This run uses the IHP SG13G2 PDK with a modified .lib file. The gates' delay, capacitance and power values were changed, so the results differ from those of the original IHP SG13G2. The other PDK files (.lef, .gds, wire RC) are unchanged.

**config.mk**
```make
export PLATFORM = ihp-sg13g2
export DESIGN_NAME = lc4_nzp_branch_unit
export DESIGN_NICKNAME = d
export VERILOG_FILES = /design/src/rtl/lc4_br_pkg.sv /design/src/rtl/lc4_nzp_gen.sv /design/src/rtl/lc4_nzp_branch_unit.sv
export SDC_FILE = /design/constraint.sdc
export NUM_CORES = 1
export LEC_CHECK = 0
export ABC_AREA = 1
export BUFFER_PORTS_ARGS = -buffer_cell sg13g2_buf_2
export CORE_MARGIN = 22
export CORE_UTILIZATION = 30
export DETAILED_ROUTE_END_ITERATION = 8
export LIB_FILES = /design/modified/sg13g2_stdcell_typ_1p20V_25C.lib
export PLACE_DENSITY = 0.6
export SYNTH_ARGS = -nofsm -noshare
export SYNTH_HDL_FRONTEND = slang
export SYNTH_HIERARCHICAL = 1
export SYNTH_SLANG_ARGS = --single-unit
```
**constraint.sdc**
```tcl
create_clock -name clk -period 2 [get_ports clk]
set_input_delay 0.3 -clock clk [delete_from_list [all_inputs] [get_ports clk]]
set_output_delay 0.3 -clock clk [all_outputs]
set_load 0.01 [all_outputs]
```
**src/rtl/lc4_br_pkg.sv**
```systemverilog
// Shared definitions for the LC4 NZP branch unit: FSM states, BR opcode,
// and the one-hot NZP encodings with their reset value.
package lc4_br_pkg;

    typedef enum logic [1:0] {
        ST_IDLE    = 2'd0,
        ST_WAIT    = 2'd1,
        ST_RESOLVE = 2'd2
    } br_state_t;

    localparam logic [3:0] OPC_BR    = 4'h0;
    localparam logic [2:0] NZP_N     = 3'b100;
    localparam logic [2:0] NZP_Z     = 3'b010;
    localparam logic [2:0] NZP_P     = 3'b001;
    localparam logic [2:0] NZP_RESET = NZP_Z;

endpackage

```
**src/rtl/lc4_nzp_gen.sv**
```systemverilog
// Maps a 16-bit two's-complement result onto the one-hot LC4 NZP code.
module lc4_nzp_gen
    import lc4_br_pkg::*;
(
    input  logic [15:0] result,
    output logic [2:0]  nzp
);

    always_comb begin
        if (result[15])
            nzp = NZP_N;
        else if (result == 16'h0000)
            nzp = NZP_Z;
        else
            nzp = NZP_P;
    end

endmodule

```
**src/rtl/lc4_nzp_branch_unit.sv**
```systemverilog
// LC4 NZP tracker and BR resolver with a pending-writer scoreboard.
// Optional statistics counters are enabled by defining LC4_BR_STATS_EN.
module lc4_nzp_branch_unit
    import lc4_br_pkg::*;
#(
    parameter int unsigned MAX_PENDING = 7,
    localparam int unsigned W = $clog2(MAX_PENDING + 1)
) (
    input  logic         clk,
    input  logic         rst_n,
    input  logic         i_issue_valid,
    output logic         o_issue_stall,
    input  logic         i_wb_valid,
    input  logic         i_wb_nzp_we,
    input  logic [15:0]  i_wb_result,
    input  logic         i_br_valid,
    output logic         o_br_ready,
    input  logic [15:0]  i_br_insn,
    input  logic [15:0]  i_br_pc,
    output logic         o_redirect_valid,
    output logic         o_redirect_taken,
    output logic [15:0]  o_redirect_pc,
    output logic [2:0]   o_nzp,
    output logic [W-1:0] o_pending,
    output logic         o_err
`ifdef LC4_BR_STATS_EN
    ,
    output logic [15:0]  o_stat_resolved,
    output logic [15:0]  o_stat_taken
`endif
);

    localparam logic [W-1:0] PEND_MAX = W'(MAX_PENDING);

    br_state_t   state;
    logic [2:0]  nzp;
    logic [2:0]  wb_nzp;
    logic [W-1:0] pending;
    logic [W-1:0] pending_next;
    logic        pend_err;
    logic        err;
    logic [15:0] br_insn;
    logic [15:0] br_pc;
    logic        wb_write;
    logic        resolving;
    logic        br_taken;
    logic [15:0] seq_pc;
    logic [15:0] target_pc;

    lc4_nzp_gen u_nzp_gen (
        .result (i_wb_result),
        .nzp    (wb_nzp)
    );

    assign wb_write = i_wb_valid & i_wb_nzp_we;

    // Simultaneous issue and writeback cancel, so neither boundary check applies.
    always_comb begin
        pending_next = pending;
        pend_err     = 1'b0;
        if (i_issue_valid && !wb_write) begin
            if (pending == PEND_MAX)
                pend_err = 1'b1;
            else
                pending_next = pending + 1'b1;
        end else if (!i_issue_valid && wb_write) begin
            if (pending == '0)
                pend_err = 1'b1;
            else
                pending_next = pending - 1'b1;
        end
    end

    always_ff @(posedge clk or negedge rst_n) begin
        if (!rst_n) begin
            nzp     <= NZP_RESET;
            pending <= '0;
            err     <= 1'b0;
        end else begin
            if (wb_write)
                nzp <= wb_nzp;
            pending <= pending_next;
            if (pend_err)
                err <= 1'b1;
        end
    end

    always_ff @(posedge clk or negedge rst_n) begin
        if (!rst_n) begin
            state   <= ST_IDLE;
            br_insn <= '0;
            br_pc   <= '0;
        end else begin
            case (state)
                ST_IDLE: begin
                    if (i_br_valid) begin
                        br_insn <= i_br_insn;
                        br_pc   <= i_br_pc;
                        state   <= (pending_next == '0) ? ST_RESOLVE : ST_WAIT;
                    end
                end
                ST_WAIT: begin
                    if (pending_next == '0)
                        state <= ST_RESOLVE;
                end
                ST_RESOLVE: state <= ST_IDLE;
                default:    state <= ST_IDLE;
            endcase
        end
    end

    // Resolution reads NZP in the RESOLVE cycle, so a writeback on the accept edge is seen.
    assign resolving = (state == ST_RESOLVE);
    assign br_taken  = (br_insn[15:12] == OPC_BR) && |(br_insn[11:9] & nzp);
    assign seq_pc    = br_pc + 16'd1;
    assign target_pc = seq_pc + {{7{br_insn[8]}}, br_insn[8:0]};

    assign o_redirect_valid = resolving;
    assign o_redirect_taken = resolving & br_taken;
    assign o_redirect_pc    = resolving ? (br_taken ? target_pc : seq_pc) : '0;
    assign o_br_ready       = (state == ST_IDLE);
    assign o_issue_stall    = (pending == PEND_MAX);
    assign o_nzp            = nzp;
    assign o_pending        = pending;
    assign o_err            = err;

`ifdef LC4_BR_STATS_EN
    logic [15:0] stat_resolved;
    logic [15:0] stat_taken;

    always_ff @(posedge clk or negedge rst_n) begin
        if (!rst_n) begin
            stat_resolved <= '0;
            stat_taken    <= '0;
        end else if (resolving) begin
            stat_resolved <= stat_resolved + 16'd1;
            if (br_taken)
                stat_taken <= stat_taken + 16'd1;
        end
    end

    assign o_stat_resolved = stat_resolved;
    assign o_stat_taken    = stat_taken;
`endif

endmodule

```
**ihp-sg13g2_excerpts/config.mk**
```make
# Some lines of ihp-sg13g2/config.mk
# A value set with ?= is a default, which the design's own settings replace.
export DONT_USE_CELLS += \
sg13g2_lgcp_1 \
sg13g2_sighold \
sg13g2_slgcp_1 \
sg13g2_dfrbp_2
export IO_PLACER_V ?= Metal2
export IO_PLACER_H ?= Metal3
export CORE_MARGIN ?= 17.5
export PLACE_DENSITY ?= 0.65
export MIN_ROUTING_LAYER    ?= Metal2
export MAX_ROUTING_LAYER    ?= Metal5
```
**ihp-sg13g2_excerpts/tech.lef**
```lef
# Some lines of ihp-sg13g2/lef/sg13g2_tech.lef
LAYER Metal2
  TYPE ROUTING ;
  DIRECTION VERTICAL ;
  PITCH 0.48 ;
  WIDTH 0.20 ;
END Metal2
LAYER Metal3
  TYPE ROUTING ;
  DIRECTION HORIZONTAL ;
  PITCH 0.42 ;
  WIDTH 0.20 ;
END Metal3
LAYER Metal4
  TYPE ROUTING ;
  DIRECTION VERTICAL ;
  PITCH 0.48 ;
  WIDTH 0.20 ;
END Metal4
LAYER Metal5
  TYPE ROUTING ;
  DIRECTION HORIZONTAL ;
  PITCH 0.42 ;
  WIDTH 0.20 ;
END Metal5
# Some lines of ihp-sg13g2/lef/sg13g2_stdcell.lef
SITE CoreSite
  CLASS CORE ;
  SIZE 0.48 BY 3.78 ;
END CoreSite
```
**ihp-sg13g2_excerpts/setRC.tcl**
```tcl
# Some lines of ihp-sg13g2/setRC.tcl
# Resistance in kohm and capacitance in pF, per um of wire. Final timing uses extracted values instead.
set_layer_rc -layer Metal2 -resistance 2.53519E-03 -capacitance 1.69121E-04
set_layer_rc -layer Metal3 -resistance 1.54329E-03 -capacitance 1.82832E-04
set_layer_rc -layer Metal4 -resistance 6.31424E-04 -capacitance 1.66454E-04
set_layer_rc -layer Metal5 -resistance 6.84051E-04 -capacitance 8.57431E-05
set_wire_rc -signal -resistance 2.07259E-03 -capacitance 1.73072E-04
set_wire_rc -clock -resistance 2.48603E-03 -capacitance 1.44812E-04
```
**ihp-sg13g2_excerpts/modified/cells.lib**
```liberty
/* modified .lib: these are not the original PDK's values */
/* An excerpt, not the whole library; the values are the modified ones that the flow read. Cells:
   for some kinds of gate, the type with the most instances after synthesis (run 1). Some cells of
   the worst setup path after layout (run 1) are included. Delay tables are given for some arcs of
   that path, cut to the rows and columns near its slews and loads. Further tables are examples,
   with their first few index points only. Everything else is left out. */
/* /design/modified/sg13g2_stdcell_typ_1p20V_25C.lib (modified) */
library (sg13g2_stdcell_typ_1p20V_25C) {
  delay_model : table_lookup;
  capacitive_load_unit (1,pf);
  leakage_power_unit : "1pW";
  time_unit : "1ns";
  voltage_unit : "1V";
  nom_voltage : 1.2;
  power_lut_template (POWER_7x7ds1) {
    variable_1 : input_transition_time;
    variable_2 : total_output_net_capacitance;
  }
  lu_table_template (TIMING_DELAY_7x7ds1) {
    variable_1 : input_net_transition;
    variable_2 : total_output_net_capacitance;
  }
  power_lut_template (passive_POWER_7x1ds1) {
    variable_1 : input_transition_time;
  }
  cell (sg13g2_a21oi_1) {
    area : 9.072;
    cell_leakage_power : 233.533;
    pin (Y) {
      direction : "output";
      function : "!((A1*A2)+B1)";
      max_capacitance : 0.3;
      timing () {
        related_pin : "A2";
        timing_sense : negative_unate;
        timing_type : combinational;
        cell_fall (TIMING_DELAY_7x7ds1) {
          index_1 ("0.0186, 0.0966");
          index_2 ("0.001, 0.0234");
          values ( \
            "0.031483, 0.099535", \
            "0.0522181, 0.12642" \
          );
        }
      }
    }
    pin (A1) {
      direction : "input";
      capacitance : 0.00283308;
    }
    pin (A2) {
      direction : "input";
      capacitance : 0.00286652;
    }
    pin (B1) {
      direction : "input";
      capacitance : 0.00270559;
    }
  }
  cell (sg13g2_and3_1) {
    area : 12.7008;
    cell_leakage_power : 184.794;
    pin (X) {
      direction : "output";
      function : "(A*B*C)";
      max_capacitance : 0.3;
      timing () {
        related_pin : "A";
        timing_sense : positive_unate;
        timing_type : combinational;
        cell_rise (TIMING_DELAY_7x7ds1) {
          index_1 ("0.0186, 0.0966");
          index_2 ("0.001, 0.0234");
          values ( \
            "0.105183, 0.193644", \
            "0.142389, 0.231447" \
          );
        }
      }
    }
    pin (A) {
      direction : "input";
      capacitance : 0.00245965;
    }
    pin (B) {
      direction : "input";
      capacitance : 0.00243898;
    }
    pin (C) {
      direction : "input";
      capacitance : 0.00244681;
    }
  }
  cell (sg13g2_buf_1) {
    area : 7.2576;
    cell_leakage_power : 241.594;
    pin (X) {
      direction : "output";
      function : "A";
      max_capacitance : 0.3;
    }
    pin (A) {
      direction : "input";
      capacitance : 0.00237656;
    }
  }
  cell (sg13g2_buf_2) {
    area : 9.072;
    pin (X) {
      direction : "output";
      function : "A";
      max_capacitance : 0.6;
      timing () {
        related_pin : "A";
        timing_sense : positive_unate;
        timing_type : combinational;
        cell_rise (TIMING_DELAY_7x7ds1) {
          index_1 ("0.0186, 0.0966, 0.174");
          index_2 ("0.001, 0.0468");
          values ( \
            "0.0684033, 0.153966", \
            "0.11408, 0.200962", \
            "0.143634, 0.232323" \
          );
        }
      }
    }
    pin (A) {
      direction : "input";
      capacitance : 0.00275022;
    }
  }
  cell (sg13g2_dfrbpq_1) {
    area : 48.9888;
    cell_leakage_power : 995.506;
    pin (Q) {
      direction : "output";
      function : "IQ";
      max_capacitance : 0.3;
    }
    pin (CLK) {
      direction : "input";
      capacitance : 0.00293586;
      internal_power () {
        rise_power (passive_POWER_7x1ds1) {
          index_1 ("0.0186, 0.0966, 0.174");
          values ( \
            "0.0138085, 0.0133256, 0.0133586" \
          );
        }
      }
    }
    pin (D) {
      direction : "input";
      capacitance : 0.0015048;
    }
    pin (RESET_B) {
      direction : "input";
      capacitance : 0.00539186;
    }
    ff (IQ,IQN) {
      clear : "RESET_B'";
      clocked_on : "CLK";
      next_state : "D";
    }
  }
  cell (sg13g2_dfrbpq_2) {
    area : 50.8032;
    pin (Q) {
      direction : "output";
      function : "IQ";
      max_capacitance : 0.6;
      timing () {
        related_pin : "CLK";
        timing_sense : non_unate;
        timing_type : rising_edge;
        cell_rise (TIMING_DELAY_7x7ds1) {
          index_1 ("0.0186, 0.0966");
          index_2 ("0.001, 0.0468");
          values ( \
            "0.123934, 0.177041", \
            "0.151721, 0.204821" \
          );
        }
      }
    }
    pin (CLK) {
      direction : "input";
      capacitance : 0.0029458;
    }
    pin (D) {
      direction : "input";
      capacitance : 0.00150868;
    }
    pin (RESET_B) {
      direction : "input";
      capacitance : 0.00543856;
    }
    ff (IQ,IQN) {
      clear : "RESET_B'";
      clocked_on : "CLK";
      next_state : "D";
    }
  }
  cell (sg13g2_inv_1) {
    area : 5.4432;
    cell_leakage_power : 104.585;
    pin (Y) {
      direction : "output";
      function : "!(A)";
      max_capacitance : 0.3;
      timing () {
        related_pin : "A";
        timing_sense : negative_unate;
        timing_type : combinational;
        cell_rise (TIMING_DELAY_7x7ds1) {
          index_1 ("0.0186, 0.0966, 0.174");
          index_2 ("0.001, 0.0234, 0.039");
          values ( \
            "0.0275567, 0.113762, 0.171704", \
            "0.0533768, 0.170688, 0.230938", \
            "0.0662755, 0.21578, 0.283058" \
          );
        }
      }
    }
    pin (A) {
      direction : "input";
      capacitance : 0.00318287;
    }
  }
  cell (sg13g2_mux2_1) {
    area : 18.144;
    cell_leakage_power : 408.923;
    pin (X) {
      direction : "output";
      function : "(!S*A0)+(S*A1)";
      max_capacitance : 0.3;
      timing () {
        related_pin : "A0";
        timing_sense : positive_unate;
        timing_type : combinational;
        cell_rise (TIMING_DELAY_7x7ds1) {
          index_1 ("0.0186, 0.0966, 0.174");
          index_2 ("0.001, 0.0234, 0.039");
          values ( \
            "0.0552114, 0.104564, 0.135585", \
            "0.0800298, 0.129615, 0.160704", \
            "0.0969185, 0.147128, 0.178316" \
          );
        }
      }
    }
    pin (A0) {
      direction : "input";
      capacitance : 0.0025303;
    }
    pin (A1) {
      direction : "input";
      capacitance : 0.002625;
    }
    pin (S) {
      direction : "input";
      capacitance : 0.00459578;
    }
  }
  cell (sg13g2_nand2_1) {
    area : 7.2576;
    cell_leakage_power : 96.6823;
    pin (Y) {
      direction : "output";
      function : "!(A*B)";
      max_capacitance : 0.3;
    }
    pin (A) {
      direction : "input";
      capacitance : 0.0031168;
    }
    pin (B) {
      direction : "input";
      capacitance : 0.00321637;
    }
  }
  cell (sg13g2_nand2_2) {
    area : 10.8864;
    pin (Y) {
      direction : "output";
      function : "!(A*B)";
      max_capacitance : 0.6;
      timing () {
        related_pin : "A";
        timing_sense : negative_unate;
        timing_type : combinational;
        cell_fall (TIMING_DELAY_7x7ds1) {
          index_1 ("0.0186, 0.0966, 0.174");
          index_2 ("0.001, 0.0468");
          values ( \
            "0.0294245, 0.136196", \
            "0.0515841, 0.180078", \
            "0.064087, 0.218194" \
          );
        }
      }
    }
    pin (A) {
      direction : "input";
      capacitance : 0.00603895;
    }
    pin (B) {
      direction : "input";
      capacitance : 0.00617018;
    }
  }
  cell (sg13g2_nor2_1) {
    area : 7.2576;
    cell_leakage_power : 182.432;
    pin (Y) {
      direction : "output";
      function : "!(A+B)";
      max_capacitance : 0.3;
      internal_power () {
        related_pin : "B";
        rise_power (POWER_7x7ds1) {
          index_1 ("0.0186, 0.0966, 0.174");
          index_2 ("0.001, 0.0234, 0.039");
          values ( \
            "0.00199674, 0.00237021, 0.00237245", \
            "0.00192217, 0.00214379, 0.00217554", \
            "0.00205991, 0.00212402, 0.00214104" \
          );
        }
      }
    }
    pin (A) {
      direction : "input";
      capacitance : 0.00243254;
    }
    pin (B) {
      direction : "input";
      capacitance : 0.00233525;
    }
  }
  cell (sg13g2_nor3_2) {
    area : 16.3296;
    pin (Y) {
      direction : "output";
      function : "!(A+B+C)";
      max_capacitance : 0.6;
      timing () {
        related_pin : "C";
        timing_sense : negative_unate;
        timing_type : combinational;
        cell_rise (TIMING_DELAY_7x7ds1) {
          index_1 ("0.0186, 0.0966");
          index_2 ("0.001, 0.0468, 0.078");
          values ( \
            "0.044446, 0.243385, 0.375129", \
            "0.0667463, 0.271525, 0.403957" \
          );
        }
      }
    }
    pin (A) {
      direction : "input";
      capacitance : 0.00460775;
    }
    pin (B) {
      direction : "input";
      capacitance : 0.00460144;
    }
    pin (C) {
      direction : "input";
      capacitance : 0.00445748;
    }
  }
  cell (sg13g2_o21ai_1) {
    area : 9.072;
    cell_leakage_power : 163.366;
    pin (Y) {
      direction : "output";
      function : "!((A1+A2)*B1)";
      max_capacitance : 0.3;
      timing () {
        related_pin : "A1";
        timing_sense : negative_unate;
        timing_type : combinational;
        cell_rise (TIMING_DELAY_7x7ds1) {
          index_1 ("0.0186, 0.0966");
          index_2 ("0.001, 0.0234");
          values ( \
            "0.0868939, 0.290715", \
            "0.123953, 0.332842" \
          );
        }
      }
    }
    pin (A1) {
      direction : "input";
      capacitance : 0.00370871;
    }
    pin (A2) {
      direction : "input";
      capacitance : 0.00367466;
    }
    pin (B1) {
      direction : "input";
      capacitance : 0.00353059;
    }
  }
  cell (sg13g2_or4_1) {
    area : 14.5152;
    cell_leakage_power : 213.467;
    pin (X) {
      direction : "output";
      function : "(A+B+C+D)";
      max_capacitance : 0.3;
      timing () {
        related_pin : "A";
        timing_sense : positive_unate;
        timing_type : combinational;
        cell_rise (TIMING_DELAY_7x7ds1) {
          index_1 ("0.0186, 0.0966");
          index_2 ("0.001, 0.0234");
          values ( \
            "0.0682255, 0.138563", \
            "0.111736, 0.181919" \
          );
        }
      }
    }
    pin (A) {
      direction : "input";
      capacitance : 0.00222555;
    }
    pin (B) {
      direction : "input";
      capacitance : 0.00214755;
    }
    pin (C) {
      direction : "input";
      capacitance : 0.00211938;
    }
    pin (D) {
      direction : "input";
      capacitance : 0.00204877;
    }
  }
  cell (sg13g2_xnor2_1) {
    area : 14.5152;
    cell_leakage_power : 486.918;
    pin (Y) {
      direction : "output";
      function : "!(A^B)";
      max_capacitance : 0.3;
      timing () {
        related_pin : "B";
        timing_sense : non_unate;
        timing_type : combinational;
        cell_rise (TIMING_DELAY_7x7ds1) {
          index_1 ("0.0186, 0.0966");
          index_2 ("0.001, 0.0234");
          values ( \
            "0.0358264, 0.13696", \
            "0.0573337, 0.164329" \
          );
        }
      }
      internal_power () {
        related_pin : "B";
        rise_power (POWER_7x7ds1) {
          index_1 ("0.0186, 0.0966");
          index_2 ("0.001, 0.0234");
          values ( \
            "0.00986378, 0.00982278", \
            "0.00944566, 0.00964115" \
          );
        }
      }
    }
    pin (A) {
      direction : "input";
      capacitance : 0.00567801;
    }
    pin (B) {
      direction : "input";
      capacitance : 0.00513919;
    }
  }
}
```
Results with the modified .lib:
* Word level (Yosys, flattened, before mapping) *
Index checks and enable logic that the tools add are counted.

storage, ports and cells
  bits in registers = 41
  latch bits = 0
  bits in writable memories = 0
  bits in read-only memories = 0
  memories kept = 0

operators by class
  add/subtract/negate cells = 4
  multipliers = 0
  divide/modulo/power cells = 0
  order comparisons = 0
  equality and inequality tests = 5
  shift-type cells = 0
  muxes and demuxes = 16
  bitwise operators = 3
  reductions and logical operators = 13

operators by type and width
  kind                   number
  $mux 16                2
  $add 16x1->16 const B  1
  $add 16x16->16         1
  $logic_not 16->1       1
  $mux 3                 5
  $mux 2                 4
  $logic_not 3->1        2
  $logic_not 4->1        1
  $mux 1                 4
  $ne 2x2->1 const B     2
  $pmux 2 s2             1
  $reduce_and 2->1       2
  $add 3x1->3 const B    1
  $and 3x3->3            1
  $eq 3x3->1 const B     1
  $logic_and 1x1->1      3
  $reduce_or 3->1        1
  $sub 3x1->3 const B    1
  $and 1x1->1            2
  $eq 2x1->1 const B     1
  $eq 2x2->1 const B     1
  $logic_not 1->1        2
  $logic_not 2->1        1

* Depth between registers and ports, before layout *
Gate-level depths: netlist (run 1).

  depth in word-level cells = 8
  gate-level depth with buffers = 23
  gate-level depth less buffers = 23

* By module *
Netlist (run 1), hierarchy kept.

modules (own cells, without submodules)
  module               instances  cells each  area each (um^2)
  lc4_nzp_branch_unit  1          340         4864.3
  lc4_nzp_gen          1          28          248.6

* Least setup slack after synthesis (run 1) *
OpenSTA, ideal clock, no wires.

  kind = register -> output
  start point = reg br_pc[0]
  end point = out o_redirect_pc[15]
  arrival time = 1.540 ns
  slack = 0.160 ns
  cell stages (with the launch flop) = 21
  buffers on the path = 0
  cells stage by stage = dfrbpq_1 -> nand2_2 -> nor3_2 -> nor2b_2 -> nand2_2 -> nor3_2 -> nand2_2 -> nor2_2 -> nand2_2 -> nor2_2 -> xor2_1 -> inv_2 -> nor2_2 -> inv_1 -> nand2_1 -> a21oi_2 -> nor2_1 -> inv_2 -> nand2_1 -> nor2b_2 -> nor3_2

between the ends
  word-level cells in the longest chain between the ends = 4

RTL lines
  element                   RTL line                    RTL
  from (decl)               lc4_nzp_branch_unit.sv:43   logic [15:0] br_pc;
  from (signal assigned)    lc4_nzp_branch_unit.sv:98   br_pc <= i_br_pc;
  $add 16x1->16 (*)         lc4_nzp_branch_unit.sv:115  assign seq_pc = br_pc + 16'd1;
  $add 16x16->16            lc4_nzp_branch_unit.sv:116  assign target_pc = seq_pc + {{7{br_insn[8]}}, br_insn[8:0]};
  $mux 16 (*) (2 in a row)  lc4_nzp_branch_unit.sv:120  assign o_redirect_pc = resolving ? (br_taken ? target_pc : seq_pc) : '0;
  to (decl)                 lc4_nzp_branch_unit.sv:22   output logic [15:0] o_redirect_pc,

Mark *: on every way between the ends. The rest lies on a longest branch, timed or not.

* Final worst setup path (run 1) *
  start point = reg br_pc[1]
  end point = out o_redirect_pc[15]

The elaborated chain is that of the path after synthesis.

* The excerpt's cells in the synthesized netlist (run 1) *
instances and area
  library cell      number  area of all instances (um^2)
  nor2_1            51      370.1
  inv_1             50      272.2
  dfrbpq_1          41      2008.5
  a21oi_1           37      335.7
  nand2_1           35      254.0
  xnor2_1           25      362.9
  mux2_1            20      362.9
  o21ai_1           14      127.0
  buf_1             8       58.1
  nand2_2           6       65.3
  nor3_2            4       65.3
  or4_1             1       14.5
  and3_1            1       12.7
  buf_2             1       9.1
  other types (16)  74      794.6
  all cells         368     5112.9

* Slew, load and delay along the final worst setup path (run 1) *
Loads are pin plus wire capacitance. Wire resistance can move a delay away from a plain table lookup.

launch
  kind = register -> output
  clock arrival at the launching flip-flop = 0.2977 ns

arcs
  library cell  pins      edges         input wire delay (ns)  input transition (ns)  output load (pF)  cell delay (ns)
  dfrbpq_2      CLK to Q  rise to rise  0.0000                 0.0620                 0.0160            0.1568
  nand2_2       A to Y    rise to fall  0.0001                 0.0336                 0.0131            0.0629
  nor3_2        C to Y    fall to rise  0.0002                 0.0544                 0.0064            0.0782
  nor2b_2       B_N to Y  rise to rise  0.0000                 0.0762                 0.0119            0.1334
  nand2_2       A to Y    rise to fall  0.0001                 0.0732                 0.0173            0.0881
  nor3_2        A to Y    fall to rise  0.0003                 0.0731                 0.0106            0.1254
  nand2_2       B to Y    rise to fall  0.0001                 0.1017                 0.0133            0.0940
  nor2_2        A to Y    fall to rise  0.0002                 0.0604                 0.0141            0.0895
  nand2_2       A to Y    rise to fall  0.0001                 0.0751                 0.0114            0.0733
  nor2_2        A to Y    fall to rise  0.0001                 0.0564                 0.0141            0.0881
  nand2_2       A to Y    rise to fall  0.0001                 0.0765                 0.0119            0.0751
  nor2_2        B to Y    fall to rise  0.0001                 0.0581                 0.0093            0.0664
  xnor2_1       B to Y    rise to rise  0.0001                 0.0577                 0.0090            0.0837
  xnor2_1       B to Y    rise to rise  0.0001                 0.0792                 0.0100            0.0951
  nand3_1       A to Y    rise to fall  0.0001                 0.0890                 0.0075            0.1162
  a21oi_2       B1 to Y   fall to rise  0.0001                 0.1084                 0.0126            0.0764
  a21oi_1       A2 to Y   rise to fall  0.0001                 0.0628                 0.0058            0.0586
  nor3_2        B to Y    fall to rise  0.0000                 0.0404                 0.0034            0.0792
  buf_2         A to X    rise to rise  0.0000                 0.0664                 0.0147            0.1222

at the end point
  arrival time = 2.0625 ns
  required time = 1.7000 ns
  slack = -0.3625 ns

Results with the modified .lib:
==> results.md, run 1 <==
* Slew @ Worst Pin at 0.331 ns
* Drt wl/cell at between 20 and 25 µm
* Clock transition at path regs at ~0.060 ns
* Final setup violation count at 9
* Worst EP required at approximately 1.7 ns
* Pre-CTS setup slack at -0.0603 ns
* Fin. max-slew vios at 0
* IO buf count at 80
* Critical path peak fanout at 3
* Post-route ant nets at 0
* Synthesized area per cell at ~14 µm²
* Area Overhead vs Synth at 36.6%
* Die area at 0.0305 mm²
* Post-synthesis mux area share at 7.49%
* DR pass1 iterations at 4
* Largest net degree at the start of global routing at 9
* Storage element area at 0.00201 mm²
* Power share of the combinational group at 49.8%
* H-tree levels at 3
* Setup Skew at 0.00864 ns
* Non-filler cells, final at 559
* Final worst slack at -0.363 ns
* Share of the synthesized area in the top cell type at 39.3%
* Critical Path AT at 2.06 ns
* Setup crit end kind: primary output
* Synthesized Nets at 422
* Share of total power in sequential cells at 42.7%
* CTS sink cnt at 41
* Sequential element share of the synthesized area at 39.3%
* Largest family of logic cells by synthesized area: simple AND/OR/NAND/NOR gates
* Period utilization at 118%
* Number of antenna diodes at 0
* Power Internal at 3.52 mW
* Post-synth top cells: nor2_1 (51), inv_1 (50), dfrbpq_1 (41), a21oi_1 (37), nand2_1 (35)
* Failing checks: setup timing
* Cell variety after synth at 30
* Count leader, synth: nor2_1
* Routed vias/inst at slightly above 5
* Clock power share at 7.5%
* Xor/xnor cell area share of the yosys netlist at 9.37%
* Row cnt at 34
* Final-report hold violation count at 0
* Grt total ovfl at 0
* Critical Path Source Type: flop
* Yosys reg bits at 41
* Root buf cell: buf_4
* Final worst path period need at ~2.4 ns
* Overall power at 5.11 mW
* Wire length of the first global-routing pass at 18800 µm
* Metal3 wire len at ~5600 µm
* P per Cell Area at 732 mW/mm²
* Slew Limit Headroom at 86.8%
* Total track usage at 5.48%
* Number of buffers inserted by hold repair at cts at 0
* Simple logic cell fraction of the synthesized area at 25.6%
* Maximum vdd drop at 13.3 mV
* Psw at 1.59 mW
* Complex-gate fraction of the synthesized area at 10.6%
* Footprint of the multi-input gates at 0.00291 mm²
* HPWL Detailed at approximately 9600 µm
* Status: finished, violations left
* Placer Congestion at 0.583
* Well tap count at 0
* LEAKAGE at ~950 nW
* Syn Std Cell Area at 0.00511 mm²
* DR iter-0 viols at 66
* Yosys warns at 4
* Worst-Skew Late Latency at 0.30 ns
* Initial core utilization at 30.6%
* Vias at 2873
* Worst reg-to-reg setup slack at -0.23 ns
* Die outline width at 175 µm
* Cells after DPL at 490
* Final WL at 12400 µm
* Fmax achieved at 0.423 GHz
* Crit Path Class: reg -> out
* TritonCTS clock tree: built
* Number of CTS-inserted buffers at 9
* Metal4 Wirelength at 142 µm
* Top sig layer: Metal4
* Fillers at 1091
* DR DRC count at 0
* Max-fanout violation count at 0
* Post-synth top flop: dfrbpq_1
* Final setup TNS at -2.50 ns
* Metal2 wire length at approximately 6700 µm
* RSZ-0062 raised after global routing: yes
* Core box area at 0.0167 mm²
* Synth area leaders: dfrbpq_1 (39%), nor2_1 (7.2%), mux2_1 (7.1%)
* Hold Path Class: in -> reg
* Initial antenna violation count at 0
* Die Y-Extent at approximately 170 µm
* Utilization after layout at 41.8%
* CTS Buffer Depth at 2
* Vias in the first global route at 3010
* Share of cells above drive strength 1 at 35.1%
* Max-Cap Viols at 0
* Synth area leader: dfrbpq_1
* Cells after Synth at 368
* IO Count at 81
* Switching fraction of total power at 31.1%
* Fin nets at roughly 610
## placed cells by master (no fill, tap or decap), types with 13 or more instances in the layout
cell | Yosys | final
dfrbpq_1 | 41 | 38
inv_1 | 50 | 47
buf_1 | 8 | 96
mux2_1 | 20 | 20
a21oi_1 | 37 | 27
buf_2 | 1 | 85
inv_2 | 5 | 15
nor2_2 | 15 | 32
nand2_1 | 35 | 30
nor2_1 | 51 | 34
xnor2_1 | 25 | 25
nor2b_2 | 5 | 14
o21ai_1 | 14 | 14
a21oi_2 | 3 | 13
## metal layers
layer | vias to the layer above | track usage (%)
Metal2 | 1273 | 13.4
Metal1 | 1572 | -
Metal3 | 28 | 9.01
Metal5 | - | 0
Metal4 | 0 | 0
## area by class of cell
cell class                 count  share of cell area (%)
multi-input combinational    262                    41.7
sequential                    41                    28.8
timing repair buffer         185                    22.4
inverter                      55                    4.68
clock buffer                   9                    1.87
clock inverter                 7                   0.546
## critical path, stage by stage, from the launching register on
cell	delay, ns
dfrbpq_2	0.16
nand2_2	0.06
nor3_2	0.08
nor2b_2	0.13
nand2_2	0.09
nor3_2	0.13
nand2_2	0.09
nor2_2	0.09
nand2_2	0.07
nor2_2	0.09
nand2_2	0.08
nor2_2	0.07
xnor2_1	0.08
xnor2_1	0.10
nand3_1	0.12
a21oi_2	0.08
a21oi_1	0.06
nor3_2	0.08
buf_2	0.12
## power by group through the flow
stage	Sequential (mW)	Clock, mW	Combinational, mW
global route	2.21	0.427	2.77
finish	2.18	0.384	2.55
global placement	2.19	0	1.90
CTS	2.18	0.396	2.31
floorplan	2.16	0	1.42
detailed placement	2.20	0	1.95
## path summary, 6_finish.rpt
kind,depth (start not counted),from,to
max,18,br_pc[1]$_DFFE_PN0P_,o_redirect_pc[15]
max reg2reg,23,br_pc[2]$_DFFE_PN0P_,br_pc[2]$_DFFE_PN0P_
max in group asynchronous,3,rst_n,br_pc[10]$_DFFE_PN0P_
min,2,i_br_pc[1],br_pc[1]$_DFFE_PN0P_
min in group asynchronous,1,rst_n,o_pending[0]$_DFF_PN0_
min reg2reg,1,br_insn[15]$_DFFE_PN0P_,br_insn[15]$_DFFE_PN0P_
## kinds of logic (layout without fill, tap and decap cells)
family	after synthesis	count (layout)
mux	21	21
compound gates	57	57
xor+xnor	33	33
simple gates	151	151
buf+inv	65	256
flops	41	41
## flip-flops by register name (all words and copies together) (netlist names)
register and cells:
o_nzp 3, o_pending 3, state 2, br_pc 16
br_insn 16, o_err 1
## per-stage QoR
stage	hold WS, ns	area (µm²)
detailed placement	0.222	6140
finish	0.162	6980
CTS	0.146	6780
global route	0.132	6980
floorplan	0.212	5110
global placement	0.220	6140
## what timing repair did
item / in CTS / in global routing
setup endpoints to repair: 10 / 13
pin swaps: 16 / 23
setup buffers: 54 / 10
resized for setup: 29 / 41
Power figures use the tool's default switching activity.
==> inputs of run 2 (changes only) <==
- CORE_UTILIZATION: 30 -> 55
- PLACE_DENSITY: 0.6 -> 0.93
Results with the modified .lib:
==> run 2 against run 1 <==
Routed wire length decreased by 4.2%; highest routed layer is now Metal5; clock skew decreased by 0.0060 ns; total power decreased by 7.7%; sequential cell count unchanged; critical path type unchanged; via count increased by 0.94%; the run still ends with setup timing unresolved.
==> results.md, run 2 (same netlist as run 1, synthesis figures left out) <==
* Status: finished, violations left
* Failing checks: setup timing
* Maximum vdd drop at 7.88 mV (-41%)
* Root buf cell: buf_4
* Total track usage at 8.25% (+2.8 points)
* Worst-Skew Late Latency at 0.29 ns (about the same)
* Final WL at 11900 µm (-4.2%)
* Minimum hold slack at 0.170 ns (+0.00791 ns)
* Placer Congestion at 0.581 (-0.36%)
* Wire length of the first global-routing pass at 18200 µm (-3.3%)
* Worst reg-to-reg setup slack at 0.96 ns (+1.19 ns)
* Number of antenna diodes at 0 (unchanged)
* Setup Skew at 0.00264 ns (-0.00600 ns)
* Non-filler cells, final at 514 (-8.1%)
* Grt total ovfl at 0 (unchanged)
* Post-route ant nets at 0 (unchanged)
* Critical Path Source Type: flop
* IO buf count at 80 (unchanged)
* IO Count at 81 (unchanged)
* Slew @ Worst Pin at 0.303 ns (-0.0278 ns)
* DR DRC count at 0 (unchanged)
* Share of cells above drive strength 1 at 31.5% (-3.5 points)
* R2r worst-path depth at 4 (-83%)
* Initial core utilization at 56.4% (+26 points)
* H-tree levels at 3 (unchanged)
* Fmax achieved at 0.414 GHz (-2.2%)
* Well tap count at 0 (unchanged)
* Drt wl/cell at 23.2 µm (+4.2%)
* Most frequent cells in the layout: buf_2 (85), buf_1 (55), inv_1 (52), nor2_1 (45), dfrbpq_1 (38)
* HPWL Detailed at 9200 µm (-4.0%)
* DR iter-0 viols at 190 (+190%)
* Final setup violation count at 9 (unchanged)
* Core box area at 0.00907 mm² (-46%)
* Clock transition at path regs at 0.06 ns (about the same)
* CTS Buffer Depth at 2 (unchanged)
* Biggest regs: br_insn (16), br_pc (16)
* LEAKAGE at 340 nW (-64%)
* Area Overhead vs Synth at 26.7%
* Largest net degree at the start of global routing at 9 (unchanged)
* Critical Path AT at 2.12 ns (+0.06 ns)
* Vias in the first global route at 2802 (-6.9%)
* Die area at 0.0197 mm² (-35%)
* Worst EP required at 1.70 ns (about the same)
* Max-fanout violation count at 0 (unchanged)
* Fin. max-slew vios at 0 (unchanged)
* Setup crit end kind: primary output
* Vias at 2900 (+0.94%)
* Final-report hold violation count at 0 (unchanged)
* Final worst path period need at 2.42 ns (+0.0526 ns)
* TritonCTS clock tree: built
* Routed vias/inst at 5.64 (+9.8%)
* Footprint of the multi-input gates at 0.00281 mm² (-3.7%)
* RSZ-0062 raised after global routing: yes
* Final worst slack at -0.415 ns (-0.0526 ns)
* Hold Path Stages at 2 (unchanged)
* Row cnt at 25 (-26%)
* Period utilization at 121% (+2.6 points)
* Die outline width at 140 µm (-20%)
* Fin nets at 563 (-7.4%)
* Critical path peak fanout at 3 (unchanged)
* Hold Path Class: in -> reg
* Crit Path Class: reg -> out
* Commonest non-fill, non-tap cell in the layout: buf_2
* Cells after DPL at 477 (-2.7%)
* Initial antenna violation count at 0 (unchanged)
* CTS sink cnt at 41 (unchanged)
* Max-Cap Viols at 0 (unchanged)
* Storage element area at 0.00201 mm² (unchanged)
* Fillers at 406 (-63%)
* Number of CTS-inserted buffers at 9 (unchanged)
* DR pass1 iterations at 4 (unchanged)
* Slew Limit Headroom at 87.9% (+1.1 points)
* P per Cell Area at 729 mW/mm² (-0.42%)
* Die Y-Extent at 140 µm (-20%)
[run 2: where the power goes]
part           internal (mW)  switching, mW
registers               2.02          0.176
clock network          0.172          0.197
logic                   1.08           1.08
[run 2: cell type report]
type | instances | share of cell area, %
clock buffer | 9 | 2.02
clock inverter | 7 | 0.588
multi-input combinational | 262 | 43.3
inverter | 55 | 4.90
timing repair buffer | 140 | 18.1
sequential | 41 | 31.1
[run 2: worst paths after layout]
kind / startpoint / endpoint
max in group asynchronous: rst_n / br_pc[13]$_DFFE_PN0P_
min in group asynchronous: rst_n / o_pending[2]$_DFF_PN0_
max: br_pc[0]$_DFFE_PN0P_ / o_redirect_pc[15]
min: i_br_insn[14] / br_insn[14]$_DFFE_PN0P_
max reg2reg: state[1]$_DFFE_PN0P_ / br_insn[15]$_DFFE_PN0P_
min reg2reg: br_insn[13]$_DFFE_PN0P_ / br_insn[13]$_DFFE_PN0P_
[run 2: worst max-delay path: stages (launching register included)]
cell and delay, ns:
dfrbpq_2 0.15, nand2_2 0.07, nor3_2 0.08, nor2b_2 0.14, nand2_2 0.08, nor3_2 0.11
nand2_2 0.09, nor2_2 0.09, nand2_2 0.08, nor2_2 0.09, xor2_1 0.15, inv_2 0.09
nor2_2 0.08, inv_2 0.06, nand2_2 0.04, a21oi_2 0.04, nor2_2 0.06, inv_2 0.06
nand2_2 0.05, nor2b_2 0.03, nor3_2 0.06, buf_2 0.13
[run 2: stage by stage]
step / power, mW / utilization (%) / TNS (ns) / area (µm²) / setup slack [ns]
6_report: 4.72 / 71.4 / -2.42 / 6480 / -0.415
5_1_grt: 4.97 / 71.4 / -4.13 / 6480 / -0.609
3_5_place_dp: 4.10 / 66.6 / -0.324 / 6040 / -0.127
3_3_place_gp: 3.97 / 66.6 / 0 / 6040 / 0.0219
4_1_cts: 4.56 / 70.4 / -2.07 / 6380 / -0.366
2_1_floorplan: 3.58 / - / 0 / 5110 / 0.160
[run 2: timing repair]
| action | CTS | global route |
|---|---|---|
| gates resized for setup | 16 | 17 |
| hold buffers | 0 | 0 |
| hold endpoints to repair | 0 | 0 |
| setup buffers | 16 | 7 |
| pin swaps | 15 | 11 |
| setup endpoints to repair | 10 | 11 |
[run 2: layer usage]
layer	global-route usage, %	wire length (µm)
Metal2	21.9	6290
Metal3	12.0	4860
Metal4	0.477	742
Metal5	0	24
==> inputs of run 3 (changes only) <==
- clock period: 2 -> 2.3 ns (I/O delays scaled with it)
Results with the modified .lib:
==> run 3 against run 2 <==
The flow still finishes with violations (setup timing); combinational power down 14%; die area unchanged; setup slack better by 0.21 ns; critical endpoint unchanged; largest power group unchanged.
==> results.md, run 3 (same netlist as run 1, synthesis figures left out) <==
* Critical Path AT at 2.16 ns (+0.04 ns)
* Die outline width at 140 µm (unchanged)
* Area Overhead vs Synth at 25.1%
* Critical path peak fanout at 3 (unchanged)
* Setup crit end kind: primary output
* Share of cells above drive strength 1 at 35.8% (+4.2 points)
* Metal4 Wirelength at 563 µm (-24%)
* HPWL Detailed at 8860 µm (-3.6%)
* CTS sink cnt at 41 (unchanged)
* Hold Path Class: in -> reg
* Total track usage at 7.54% (-0.71 points)
* DR DRC count at 0 (unchanged)
* Worst-Skew Late Latency at 0.29 ns (about the same)
* Grt total ovfl at 0 (unchanged)
* Period utilization at 109%
* Failing checks: setup timing
* Placer Congestion at 0.581 (about the same)
* Vias at 2735 (-5.7%)
* Initial core utilization at 56.4% (unchanged)
* Root buf cell: buf_4
* Final-report hold violation count at 0 (unchanged)
* Non-filler cells, final at 495 (-3.7%)
* Biggest regs: br_insn (16), br_pc (16)
* Status: finished, violations left
* Initial antenna violation count at 0 (unchanged)
* RSZ-0062 raised after global routing: yes
* Final setup violation count at 4 (-5)
* Overall power at 4.08 mW (-13%)
* Routed vias/inst at 5.53 (-2.1%)
* Final WL at 11600 µm (-3.1%)
* Most frequent cells in the layout: buf_2 (86), inv_1 (48), nor2_1 (39), dfrbpq_1 (38)
* Largest net degree at the start of global routing at 9 (unchanged)
* Well tap count at 0 (unchanged)
* Post-route ant nets at 0 (unchanged)
* Die area at 0.0197 mm² (unchanged)
* Max-fanout violation count at 0 (unchanged)
* TritonCTS clock tree: built
* Max-Cap Viols at 0 (unchanged)
* Core box area at 0.00907 mm² (unchanged)
* Fin. max-slew vios at 0 (unchanged)
* Fmax achieved at 0.400 GHz
* Number of antenna diodes at 0 (unchanged)
* Worst EP required at 1.96 ns (+0.26 ns)
* Number of CTS-inserted buffers at 9 (unchanged)
* Row cnt at 25 (unchanged)
* H-tree levels at 3 (unchanged)
* Clock transition at path regs at 0.06 ns (about the same)
* Critical Path Source Type: flop
* Drt wl/cell at 23.3 µm (+0.66%)
* Wire length of the first global-routing pass at 16800 µm (-7.8%)
* Die Y-Extent at 140 µm (unchanged)
* DR iter-0 viols at 187 (-1.6%)
* Setup Skew at 0.00272 ns (+0.0000829 ns)
* IO Count at 81 (unchanged)
* Maximum vdd drop at 4.03 mV (-49%)
* Slew Limit Headroom at 84.8% (-3.1 points)
* Slew @ Worst Pin at 0.381 ns (+0.0781 ns)
* IO buf count at 80 (unchanged)
* Final worst slack at -0.203 ns (+0.212 ns)
* CTS Buffer Depth at 2 (unchanged)
* DR pass1 iterations at 4 (unchanged)
* P per Cell Area at 638 mW/mm² (-12%)
* Commonest non-fill, non-tap cell in the layout: buf_2
* LEAKAGE at 348 nW (+2.3%)
* Cells after DPL at 456 (-4.4%)
* Final worst path period need at 2.50 ns
* Crit Path Class: reg -> out
* Metal2 wire length at 6180 µm (-1.7%)
* Vias in the first global route at 2690 (-4.0%)
* Fin nets at 544 (-3.4%)
* Metal3 wire len at 4810 µm (-1.1%)
-- run 3: timing repair --
| item | 4_1_cts | 5_1_grt |
|---|---|---|
| pin swaps | 12 | 17 |
| hold buffers | 0 | 0 |
| setup buffers | 10 | 13 |
| setup endpoints to repair | 4 | 7 |
| gates resized for setup | 15 | 29 |
| hold endpoints to repair | 0 | 0 |
-- run 3: worst max-delay path, cell delays in order, from the launching register on --
cell      delay [ns]
dfrbpq_2        0.16
nand2_2         0.08
buf_4           0.11
xnor2_1         0.13
xnor2_1         0.15
a21oi_2         0.08
nor2b_1         0.07
nor2b_2         0.04
nor2b_1         0.07
nor2b_2         0.06
nor2b_1         0.08
a21oi_2         0.06
nor2b_2         0.07
nor2b_2         0.05
nor3_2          0.08
a21oi_2         0.06
nor2b_2         0.06
a21oi_2         0.06
nor2_2          0.06
inv_2           0.06
nand2_2         0.04
nor2b_2         0.03
nor3_2          0.08
buf_2           0.12
-- run 3: per-stage QoR --
step / utilization, % / setup WS [ns] / setup TNS, ns / hold slack (ns) / cell area [µm²]
floorplan: - / 0.415 / 0 / 0.212 / 5110
global placement: 65.0 / 0.208 / 0 / 0.218 / 5900
detailed placement: 65.0 / 0.0703 / 0 / 0.221 / 5900
CTS: 68.2 / -0.191 / -0.472 / 0.208 / 6190
global route: 70.5 / -0.300 / -1.23 / 0.194 / 6400
finish: 70.5 / -0.203 / -0.566 / 0.217 / 6400
-- run 3: routing by layer --
metal	global-route usage, %	vias up	part of all wire, %
Metal3	11.3	110	42
Metal1	-	1441	-
Metal2	20.0	1184	53
Metal5	0	-	0
Metal4	0	0	4.9
-- run 3: cell type report --
type / instances / area, µm²
clock buffers: 9 / 131
clock inverters: 7 / 38.1
fillers: 414 / 2670
inverters: 55 / 328
multi-input cells: 262 / 2840
flip-flops and latches: 41 / 2010
repair buffers: 121 / 1050
-- run 3: worst paths after layout --
kind / start / end / slack, ns / cells after the start
min in group asynchronous: rst_n / o_pending[0]$_DFF_PN0_ / 0.31 / 1
max reg2reg: state[1]$_DFFE_PN0P_ / br_pc[13]$_DFFE_PN0P_ / 1.07 / 5
max: br_pc[0]$_DFFE_PN0P_ / o_redirect_pc[15] / -0.20 / 23
max in group asynchronous: rst_n / br_pc[1]$_DFFE_PN0P_ / 1.38 / 3
min: i_br_insn[0] / br_insn[0]$_DFFE_PN0P_ / 0.22 / 2
min reg2reg: br_insn[12]$_DFFE_PN0P_ / br_insn[12]$_DFFE_PN0P_ / 0.23 / 1
-- run 3: power breakdown --
part	internal, mW	switching, mW
logic	0.914	0.938
registers	1.75	0.154
clock network	0.150	0.175
